**config.mk**
```make
export PLATFORM = asap7
export DESIGN_NAME = piso_shift_register_flat
export DESIGN_NICKNAME = d
export VERILOG_FILES = /design/src/rtl/piso_shift_register_if.sv /design/src/rtl/piso_shift_register.sv /design/src/flat_wrapper.sv
export SDC_FILE = /design/constraint.sdc
export NUM_CORES = 1
export LEC_CHECK = 0
export BUFFER_PORTS_ARGS = -buffer_cell BUFx4_ASAP7_75t_R
export CAP_MARGIN = 20
export CORE_AREA = 2.5 2.5 6.6 6.8
export CORNER = WC
export DETAILED_ROUTE_END_ITERATION = 12
export DIE_AREA = 0 0 9.1 9.3
export GPL_TIMING_DRIVEN = 1
export PLACE_DENSITY_LB_ADDON = 0.05
export SYNTH_ARGS = -nofsm -noshare
export SYNTH_HDL_FRONTEND = slang
export SYNTH_SLANG_ARGS = --single-unit
```
**constraint.sdc**
```tcl
# times in ps, capacitances in fF
create_clock -name real_clk -period 370 [get_ports real_clk]
set_input_delay 111 -clock real_clk [delete_from_list [all_inputs] [get_ports real_clk]]
set_output_delay 111 -clock real_clk [all_outputs]
set_load 2 [all_outputs]
```
**src/rtl/piso_shift_register_if.sv**
```systemverilog
// Handshake bundle for the parallel-in / serial-out shift register: a parallel
// load channel on one side and a serial output channel on the other.
interface piso_shift_register_if #(
    parameter int WIDTH = 2,
    parameter int DEPTH = 2
);
    // Both channels use valid/ready: a beat transfers on a rising clock edge
    // where valid and ready are both high; valid, once raised, is held with
    // stable data until that edge; ready may depend combinationally on the
    // other side's ready, but never on valid.
    logic                   load_valid;
    logic                   load_ready;
    logic [WIDTH*DEPTH-1:0] load_data;
    logic                   out_valid;
    logic                   out_ready;
    logic [WIDTH-1:0]       out_data;
    logic                   out_last;

    modport master (
        output load_valid, load_data, out_ready,
        input  load_ready, out_valid, out_data, out_last
    );

    modport slave (
        input  load_valid, load_data, out_ready,
        output load_ready, out_valid, out_data, out_last
    );
endinterface

```
**src/rtl/piso_shift_register.sv**
```systemverilog
// Loads DEPTH elements of WIDTH bits in one beat, then sends them oldest-first,
// one per accepted output beat; a new load may overlap the final beat.
module piso_shift_register #(
    parameter int               WIDTH = 2,
    parameter int               DEPTH = 2,
    parameter logic [WIDTH-1:0] INIT  = '0
) (
    input  logic                      real_clk,
    input  logic                      real_rst,
    piso_shift_register_if.slave      bus,
    output logic                      busy
);
    localparam int CW = $clog2(DEPTH + 1);

    typedef enum logic {
        IDLE  = 1'b0,
        SHIFT = 1'b1
    } state_t;

    state_t           state;
    state_t           state_next;
    logic [WIDTH-1:0] stage [DEPTH];
    logic [CW-1:0]    count;
    logic             load_fire;
    logic             out_fire;

    assign load_fire    = bus.load_valid & bus.load_ready;
    assign out_fire     = bus.out_valid & bus.out_ready;
    assign bus.out_data = stage[0];

    always_ff @(posedge real_clk or posedge real_rst) begin
        if (real_rst) begin
            state <= IDLE;
        end else begin
            state <= state_next;
        end
    end

    always_comb begin
        state_next = state;
        case (state)
            IDLE:    if (load_fire) state_next = SHIFT;
            SHIFT:   if (out_fire && bus.out_last && !load_fire) state_next = IDLE;
            default: state_next = IDLE;
        endcase
    end

    // load_ready only looks at out_ready, so a reload on the last beat is bubble-free.
    always_comb begin
        bus.out_valid  = 1'b0;
        bus.out_last   = 1'b0;
        bus.load_ready = 1'b0;
        busy           = 1'b0;
        case (state)
            IDLE: begin
                bus.load_ready = 1'b1;
            end
            SHIFT: begin
                bus.out_valid  = 1'b1;
                bus.out_last   = (count == CW'(1));
                bus.load_ready = (count == CW'(1)) & bus.out_ready;
                busy           = 1'b1;
            end
            default: ;
        endcase
    end

    // A load wins over the shift: on a coincident last beat the old element is
    // the one leaving, and the stages are refilled wholesale anyway.
    always_ff @(posedge real_clk or posedge real_rst) begin
        if (real_rst) begin
            for (int k = 0; k < DEPTH; k++) stage[k] <= INIT;
            count <= '0;
        end else if (load_fire) begin
            for (int k = 0; k < DEPTH; k++) stage[k] <= bus.load_data[k*WIDTH +: WIDTH];
            count <= CW'(DEPTH);
        end else if (out_fire) begin
            for (int k = 0; k < DEPTH - 1; k++) stage[k] <= stage[k+1];
            stage[DEPTH-1] <= INIT;
            count          <= count - CW'(1);
        end
    end
endmodule
```
**src/flat_wrapper.sv**
```systemverilog
// flat-port wrapper written by rule: the top's interface ports become plain ports
module piso_shift_register_flat 
#(
    parameter int               WIDTH = 2,
    parameter int               DEPTH = 2,
    parameter logic [WIDTH-1:0] INIT  = '0
)
  (real_clk, real_rst, busy, bus_load_valid, bus_load_data, bus_out_ready, bus_load_ready, bus_out_valid, bus_out_data, bus_out_last);
  piso_shift_register_if #(.WIDTH(WIDTH), .DEPTH(DEPTH)) bus_i ();
  input  logic real_clk;
  input  logic real_rst;
  output logic busy;
  input wire logic [$bits(bus_i.load_valid)-1:0] bus_load_valid;
  input wire logic [$bits(bus_i.load_data)-1:0] bus_load_data;
  input wire logic [$bits(bus_i.out_ready)-1:0] bus_out_ready;
  output wire logic [$bits(bus_i.load_ready)-1:0] bus_load_ready;
  output wire logic [$bits(bus_i.out_valid)-1:0] bus_out_valid;
  output wire logic [$bits(bus_i.out_data)-1:0] bus_out_data;
  output wire logic [$bits(bus_i.out_last)-1:0] bus_out_last;
  assign bus_i.load_valid = bus_load_valid;
  assign bus_i.load_data = bus_load_data;
  assign bus_i.out_ready = bus_out_ready;
  assign bus_load_ready = bus_i.load_ready;
  assign bus_out_valid = bus_i.out_valid;
  assign bus_out_data = bus_i.out_data;
  assign bus_out_last = bus_i.out_last;
  piso_shift_register #(.WIDTH(WIDTH), .DEPTH(DEPTH), .INIT(INIT)) u_core (.real_clk(real_clk), .real_rst(real_rst), .bus(bus_i), .busy(busy));
endmodule
```
==> impl_metrics.csv, run 1 <==
group,metric,value,unit
run_status,status,"complete, but fails checks",
run_status,violations,"negative setup slack",
floorplanning,chipWidth,9.10,um
synth,yosysTopAreaCellShare,42.8,%
synth,synth_top_area_cell,"DFFASRHQNx1",
critical_path,crit_path_start_kind,"flip-flop",
pwr,irDropWorstVdd,0.00242,V
critical_path,arrival,283,ps
cells_and_area,drive_above_1_share,45.6,%
synth,synth_seq_cells,7,
global_routing,grt_pass1_wl,204,um
cells_and_area,syn2layout_area_growth,44.9,%
synth,synthArstFlopShare,100,%
synth,netlist_instances,45,
clock_network,cts_tree,"done",
placed_design,placed_area,8.30,um2
synth,yosysSeqAreaShare,42.8,%
timing,setup_ws,-24.0,ps
placed_design,gp_congestion,0.472,
cells_and_area,layout_common_cells,"BUFx4, BUFx2, DFFASRHQNx1, TIEHIx1, INVx1",
detailed_routing,vias,447,
clock_network,cts_hold_buf,0,
floorplanning,ios,14,
placed_design,post-place-cells,91,
floorplanning,die_h,9.30,um
detailed_routing,ant_nets,0,
timing,worst_pin_slew,92.9,ps
synth,synthTopCellsByArea,"DFFASRHQNx1, AOI221x1, AO32x1, NOR3x1, AND3x1",
synth,synth_warnings,1,
detailed_routing,avgViaCountPerCell,4.56,
synth,synth_area,6.20,um2
clock_network,clkTransAtPathRegs,25,ps
synth,synth.distinct_cells,21,
floorplanning,fp.dieArea,84.6,um2
clock_network,cts_root_buf,"BUFx2",
synth,avgSynthCellArea,0.138,um2
placed_design,pre_cts_slack,6.03,ps
global_routing,grt-ovfl-total,0,
global_routing,grt_max_degree,9,
cells_and_area,diodes,0,
pwr,p_per_area,9910,nW/um2
pwr,power.total,89.0,uW
timing,relSlewSlack,71.0,%
cells_and_area,final_common_cell,"BUFx4",
clock_network,htreeDepth,1,
timing,setup-violations-final,2,
critical_path,path_max_fanout,3,
timing,max_freq,2540,MHz
flow_run,cap_violations,0,
worst_hold_path,hold_path_class,"in2async",
placed_design,io_buffers,13,
global_routing,grt_pass1_vias,419,
cells_and_area,stdcell_area,8.98,um2
critical_path,critPathRequiredTime,259,ps
clock_network,cts.sinks,7,
floorplanning,initial_core_util,37.8,%
detailed_routing,wire_per_inst,1.34,um
clock_network,clk_path_buf_depth,2,
synth,synthFlopType,"DFFASRHQNx1",
critical_path,worstSetupPathType,"reg2out",
timing,timing_max_transition_violations_final,0,
timing,min_period,394,ps
critical_path,end_kind,"output pin",
critical_path,crit_chain,"INVx3, AND3x1, OR2x2, BUFx6f",
critical_path,critPathMaxStageDelay,107,ps
timing,hold_viol,0,
detailed_routing,drc_errors,0,
critical_path,slowest_stage,"DFFASRHQNx1",
detailed_routing,drt_iter0_drc,7,
global_routing,grt_use_total,2.01,%
floorplanning,fp-row-count,15,
cells_and_area,fin_cells,98,
floorplanning,core,16.4,um2
clock_network,insertion_delay,55,ps
detailed_routing,totalWireLength,131,um
placed_design,dpl.hpwl,109,um
clock_network,numCtsBuffers,3,
timing,rsz0062_at_grt,"true",
cells_and_area,final_nets,77,
timing,min_period_over_period,106,%
pwr,total_leakage_power,0.0906,uW
detailed_routing,firstDrtPassIters,2,
timing,finClkSkew,3.69,ps
## sequential cells by signal, summed over array words and instances (netlist names)
| signal | flops |
|---|---|
| u_core.count | 2 |
| u_core.bus.out_data | 2 |
| u_core.state | 1 |
| u_core.stage | 2 |
## metrics by stage
stage | TNS (ps) | hold WS [ps] | util, %
6_report | -42.9 | 83.8 | 54.8
5_1_grt | -64.1 | 84.3 | 54.8
4_1_cts | -46.6 | 85.7 | 54.2
3_5_place_dp | 0 | 95.7 | 50.6
3_3_place_gp | 0 | 95.8 | 50.6
2_1_floorplan | 0 | 90.7 | -
## kinds of logic after synthesis
group                  synth area share, %
AO/OA/AOI/OAI                         18.8
buffers and inverters                 18.4
flip-flops                            42.8
other                                0.706
AND/OR/NAND/NOR                       19.3
## cell usage after synthesis, types with 2 or more instances
library cell	count
AO21x1	2
AOI221x1	2
BUFx2	3
NOR3x1	2
NOR2x1	2
DFFASRHQNx1	7
AND2x2	2
AO32x1	3
BUFx3	3
INVx1	6
AND3x1	3
## final timing paths
| path | from | to | depth (start not counted) | slack, ps |
|---|---|---|---|---|
| max | u_core.count[0] | bus_load_ready | 4 | -24 |
| min | real_rst | u_core.count[0] | 2 | 84 |
| max reg2reg | u_core.count[0] | u_core.bus.out_data[1] | 6 | 29 |
| min reg2reg | u_core.bus.out_data[0] | u_core.bus.out_data[0] | 1 | 95 |
| max in group asynchronous | real_rst | u_core.stage[1] | 2 | 259 |
| min in group real_clk | u_core.bus.out_data[0] | u_core.bus.out_data[0] | 1 | 95 |
## critical path: cells and delay by family (launching register included)
family / cells / cell delay, ps
and+or+nand+nor: 2 / 70
buffers and inverters: 2 / 50
DFF: 1 / 107
## layout make-up
cell class                 instances  area, um2
fill                              88       7.42
tap                               30      0.875
multi-input combinational         21       2.38
sequential                         7       2.65
tie                                7      0.306
inverter                           8      0.394
timing repair buffer              21       2.08
clock buffer                       4      0.292
## what timing repair did
item                                    4_1_cts  5_1_grt
endpoints found under the setup margin        2        2
resized for setup                             5        1
pin swaps                                     1        0
setup buffers                                 2        1
## metal layers
layer | track usage, % | routed length, um | share of wire [%] | up-vias
M6 | 0 | 0 | 0 | 0
M7 | 0 | 0 | 0 | -
M5 | 1.53 | 12 | 9.2 | 2
M2 | 3.72 | 47 | 36 | 232
M3 | 3.32 | 58 | 44 | 18
M4 | 1.49 | 13 | 9.9 | 14
M1 | - | - | - | 181
## power breakdown
| group | switching [uW] | leakage [uW] | total, uW | internal [uW] |
|---|---|---|---|---|
| sequential | 3.89 | 0.0166 | 28.1 | 24.2 |
| clock | 6.74 | 0.00377 | 15.2 | 8.47 |
| combinational | 20.3 | 0.0702 | 45.6 | 25.3 |
No activity file was read; power rests on OpenSTA's default activity.
==> run 2: changes to the inputs <==
- CTS_BUF_LIST: unset -> BUFx4_ASAP7_75t_R
==> run 2 against run 1 <==
Effect of this change: the flow still finishes with violations (negative setup slack); non-clock buffer count rose by 2; critical path depth unchanged; critical path type unchanged; cell count rose by 2.0%; power up 8.5%; sequential cell count stayed put.
==> impl_metrics.csv, run 2 (synthesis results as in run 1) <==
group,metric,value,unit
run_status,status,"complete, but fails checks",
run_status,violations,"negative setup slack",
detailed_routing,ant_nets,0,
critical_path,crit_path_start_kind,"flip-flop",
timing,min_period_over_period,109,%
floorplanning,chipWidth,9.10,um
floorplanning,fp.dieArea,84.6,um2
floorplanning,initial_core_util,37.8,%
timing,max_freq,2490,MHz
cells_and_area,final_common_cell,"BUFx4",
cells_and_area,syn2layout_area_growth,49.4,%
detailed_routing,drt_iter0_drc,1,
clock_network,cts.sinks,7,
clock_network,cts_hold_buf,0,
timing,rsz0062_at_grt,"true",
critical_path,end_kind,"output pin",
cells_and_area,diodes,0,
placed_design,gp_congestion,0.472,
timing,setup-violations-final,2,
global_routing,grt_use_total,2.02,%
critical_path,path_max_fanout,3,
clock_network,numCtsBuffers,3,
cells_and_area,final_nets,79,
flow_run,cap_violations,0,
global_routing,grt-ovfl-total,0,
detailed_routing,avgViaCountPerCell,4.58,
placed_design,dpl.hpwl,109,um
critical_path,arrival,291,ps
timing,worst_pin_slew,92.8,ps
clock_network,htreeDepth,1,
clock_network,cts_tree,"done",
global_routing,grt_pass1_wl,205,um
cells_and_area,fin_cells,100,
pwr,comb_power_share,48.5,%
clock_network,clk_path_buf_depth,2,
timing,relSlewSlack,71.0,%
cells_and_area,layout_common_cells,"BUFx4, BUFx2, DFFASRHQNx1, TIEHIx1, INVx1",
timing,finalSetupTns,-59.7,ps
detailed_routing,firstDrtPassIters,2,
pwr,p_sw,31.1,uW
pwr,p_seq_share,28.9,%
worst_hold_path,hold_path_class,"in2async",
pwr,switching_share,32.2,%
timing,hold_viol,0,
timing,min_period,402,ps
clock_network,insertion_delay,65,ps
detailed_routing,vias,458,
pwr,p_int,65.4,uW
floorplanning,die_h,9.30,um
clock_network,clkTransAtPathRegs,20,ps
cells_and_area,drive_above_1_share,47.1,%
detailed_routing,wire_per_inst,1.33,um
floorplanning,core,16.4,um2
placed_design,post-place-cells,91,
critical_path,worstSetupPathType,"reg2out",
pwr,irDropWorstVdd,0.00261,V
timing,timing_max_transition_violations_final,0,
timing,finClkSkew,1.90,ps
critical_path,critPathRequiredTime,259,ps
global_routing,grt_pass1_vias,418,
global_routing,grt_max_degree,9,
placed_design,pre_cts_slack,6.03,ps
pwr,total_leakage_power,0.0982,uW
detailed_routing,totalWireLength,133,um
detailed_routing,drc_errors,0,
placed_design,io_buffers,13,
floorplanning,fp-row-count,15,
clock_network,cts_root_buf,"BUFx4",
timing,setup_ws,-32.1,ps
pwr,p_per_area,10400,nW/um2
pwr,power_frac_clock,22.5,%
floorplanning,ios,14,
## run 2: per-stage QoR
step / total power [uW] / hold WS (ps) / utilization [%] / cell area, um2
floorplan: 58.8 / 90.7 / - / 6.46
global placement: 67.4 / 95.8 / 50.6 / 8.30
detailed placement: 67.7 / 95.7 / 50.6 / 8.30
CTS: 95.1 / 77.0 / 54.9 / 9.01
global route: 101 / 77.5 / 56.4 / 9.26
finish: 96.6 / 75.0 / 56.4 / 9.26
## run 2: path summary, 6_finish.rpt
check	startpoint	end	slack, ps	depth (start not counted)
max	u_core.count[0]	bus_load_ready	-32	4
min	real_rst	u_core.count[0]	75	2
max reg2reg	u_core.state	u_core.bus.out_data[1]	22	7
min reg2reg	u_core.bus.out_data[0]	u_core.bus.out_data[0]	96	1
max in group asynchronous	real_rst	u_core.stage[1]	271	2
min in group real_clk	bus_load_valid	u_core.state	89	3
## run 2: area by class of cell
type,instances,area [um2]
Timing Repair Buffer,23,2.25
Tie cell,7,0.306
Tap cell,30,0.875
Sequential cell,7,2.65
Fill cell,88,7.14
Multi-Input combinational cell,21,2.38
Inverter,8,0.394
Clock buffer,4,0.408
## run 2: timing repair
| item | CTS | global route |
|---|---|---|
| pin swaps | 1 | 0 |
| gates resized for setup | 5 | 1 |
| endpoints found under the hold margin | 0 | 0 |
| setup buffers | 2 | 3 |
| cloned | 0 | 0 |
| setup endpoints to repair | 2 | 4 |
## run 2: metal layers
metal	global-route usage [%]	wire length, um
M2	3.72	47
M3	3.36	59
M4	1.49	13
M5	1.53	12
M6	0	0
M7	0	0
## run 2: worst max-delay path, cell delays in order (launching register included)
cell and delay [ps]:
DFFASRHQNx1 105, INVx3 24, AND3x1 37, OR2x2 32
BUFx6f 26
## run 2: power groups by stage
stage | Combinational, uW | Sequential, uW | Clock (uW)
3_5_place_dp | 39.2 | 28.5 | 0
4_1_cts | 44.9 | 28.2 | 22.0
3_3_place_gp | 39.0 | 28.5 | 0
6_report | 46.9 | 28.0 | 21.7
2_1_floorplan | 29.8 | 29.0 | 0
5_1_grt | 49.1 | 28.4 | 23.2
==> run 3: changes to the inputs <==
==> constraint.sdc (replaced) <==
# times in ps, capacitances in fF
create_clock -name real_clk -period 370 [get_ports real_clk]
set_input_delay 18.5 -clock real_clk [delete_from_list [all_inputs] [get_ports real_clk]]
set_output_delay 18.5 -clock real_clk [all_outputs]
set_load 2 [all_outputs]
==> run 3 against run 2 <==
Effect of this change: non-clock buffer count is 5 lower; clock skew is 0.76 ps lower; the flow now finishes without violations; critical path type unchanged; sequential power is 5% higher.
==> impl_metrics.csv, run 3 (synthesis results as in run 1) <==
group,metric,value,unit
floorplanning,fp.dieArea,84.6,um2
cells_and_area,layout_common_cells,"BUFx4, DFFASRHQNx1, TIEHIx1, INVx1, BUFx2",
clock_network,numCtsBuffers,3,
pwr,switching_share,33.1,%
timing,rsz0062_at_grt,"false",
clock_network,cts.sinks,7,
pwr,irDropWorstVdd,0.00300,V
global_routing,grt_pass1_wl,195,um
flow_run,cap_violations,0,
placed_design,pre_cts_slack,58.1,ps
clock_network,clkTransAtPathRegs,20,ps
detailed_routing,wire_per_inst,1.36,um
timing,min_period_over_period,90.3,%
timing,setup-violations-final,0,
cells_and_area,final_common_cell,"BUFx4",
placed_design,io_buffers,13,
timing,finalSetupTns,0,ps
detailed_routing,ant_nets,0,
cells_and_area,fin_util,53.4,%
detailed_routing,drc_errors,0,
detailed_routing,wl_m3,54,um
pwr,total_leakage_power,0.0842,uW
critical_path,end_kind,"output pin",
placed_design,dpl.hpwl,105,um
cells_and_area,final_nets,74,
detailed_routing,m2_length,44,um
detailed_routing,vias,439,
pwr,p_sw,28.7,uW
clock_network,htreeDepth,1,
floorplanning,ios,14,
detailed_routing,firstDrtPassIters,2,
cells_and_area,fin_cells,95,
timing,relSlewSlack,71.1,%
worst_hold_path,hold_path_class,"in2reg",
timing,max_freq,2990,MHz
timing,min_period,334,ps
critical_path,critPathRequiredTime,352,ps
pwr,power_frac_clock,25.0,%
detailed_routing,drt_iter0_drc,11,
timing,timing_max_transition_violations_final,0,
placed_design,post-place-cells,87,
timing,hold_viol,0,
critical_path,path_max_fanout,6,
critical_path,arrival,315,ps
pwr,p_int,58.0,uW
clock_network,cts_tree,"done",
floorplanning,fp-row-count,15,
clock_network,clk_path_buf_depth,2,
global_routing,grt-ovfl-total,0,
pwr,p_seq_share,33.8,%
cells_and_area,diodes,0,
clock_network,cts_root_buf,"BUFx4",
global_routing,grt_use_total,1.95,%
floorplanning,die_h,9.30,um
clock_network,insertion_delay,65,ps
timing,finClkSkew,1.14,ps
critical_path,worstSetupPathType,"reg2out",
run_status,status,"completed",
floorplanning,initial_core_util,37.8,%
detailed_routing,totalWireLength,129,um
critical_path,crit_path_start_kind,"flip-flop",
global_routing,grt_max_degree,9,
global_routing,grt_pass1_vias,425,
timing,worst_pin_slew,92.4,ps
pwr,comb_power_share,41.1,%
detailed_routing,avgViaCountPerCell,4.62,
pwr,power.total,86.8,uW
floorplanning,core,16.4,um2
placed_design,gp_congestion,0.468,
cells_and_area,drive_above_1_share,41.5,%
cells_and_area,syn2layout_area_growth,41.4,%
floorplanning,chipWidth,9.10,um
detailed_routing,wl_m4,15,um
pwr,p_per_area,9910,nW/um2
timing,setup_ws,36.1,ps
[run 3: changes by cell type in the layout (fill, tap and decap cells not counted), sizes merged]
cell	before	now
BUF	27	22
[run 3: final cells by class]
cell class              count  area, um2
repair buffers             18       1.76
flip-flops and latches      7       2.65
tie cells                   7      0.306
clock buffers               4      0.408
well taps                  30      0.875
multi-input cells          21       2.36
fillers                    90       7.64
inverters                   8      0.394
[run 3: final timing paths]
path	startpoint	to	slack [ps]	depth (start not counted)
setup / recovery	u_core.count[0]	bus_load_ready	36	4
hold / removal	bus_load_data[0]	u_core.bus.out_data[0]	3	3
setup reg to reg	u_core.state	u_core.bus.out_data[1]	59	5
hold reg to reg	u_core.bus.out_data[1]	u_core.bus.out_data[1]	96	1
max in group asynchronous	real_rst	u_core.stage[0]	336	3
min in group asynchronous	real_rst	u_core.bus.out_data[0]	9	3
[run 3: critical path, stage by stage, from the launching register on]
cell,delay (ps)
DFFASRHQNx1,103
INVx3,29
AND3x1,41
OR2x2,36
BUFx4,41
[run 3: per-layer routing]
metal  GRT usage, %  part of all wire (%)  up-vias
M1                -                     -      175
M7                0                     0        -
M6                0                     0        0
M3             3.15                    42       22
M2             3.47                    34      228
M4             1.59                    12       14
M5             1.58                    11        0
[run 3: timing repair]
| item | CTS | global route |
|---|---|---|
| hold endpoints to repair | 8 | 2 |
| hold buffers | 2 | 2 |
| gates resized for setup | 0 | 0 |
| setup buffers | 0 | 0 |
[run 3: power groups by stage]
stage | sequential (uW) | clock (uW) | combinational, uW
floorplan | 29.0 | 0 | 29.8
finish | 29.4 | 21.7 | 35.7
detailed placement | 29.7 | 0 | 35.8
global route | 29.9 | 23.0 | 37.6
CTS | 29.4 | 22.2 | 36.1
global placement | 29.7 | 0 | 35.8
[run 3: through the flow]
stage          cell area, um2  hold slack, ps
6_report                 8.76            3.25
5_1_grt                  8.76            2.97
4_1_cts                  8.62           0.994
3_5_place_dp             8.06            59.9
3_3_place_gp             8.06            60.2
2_1_floorplan            6.46            13.0
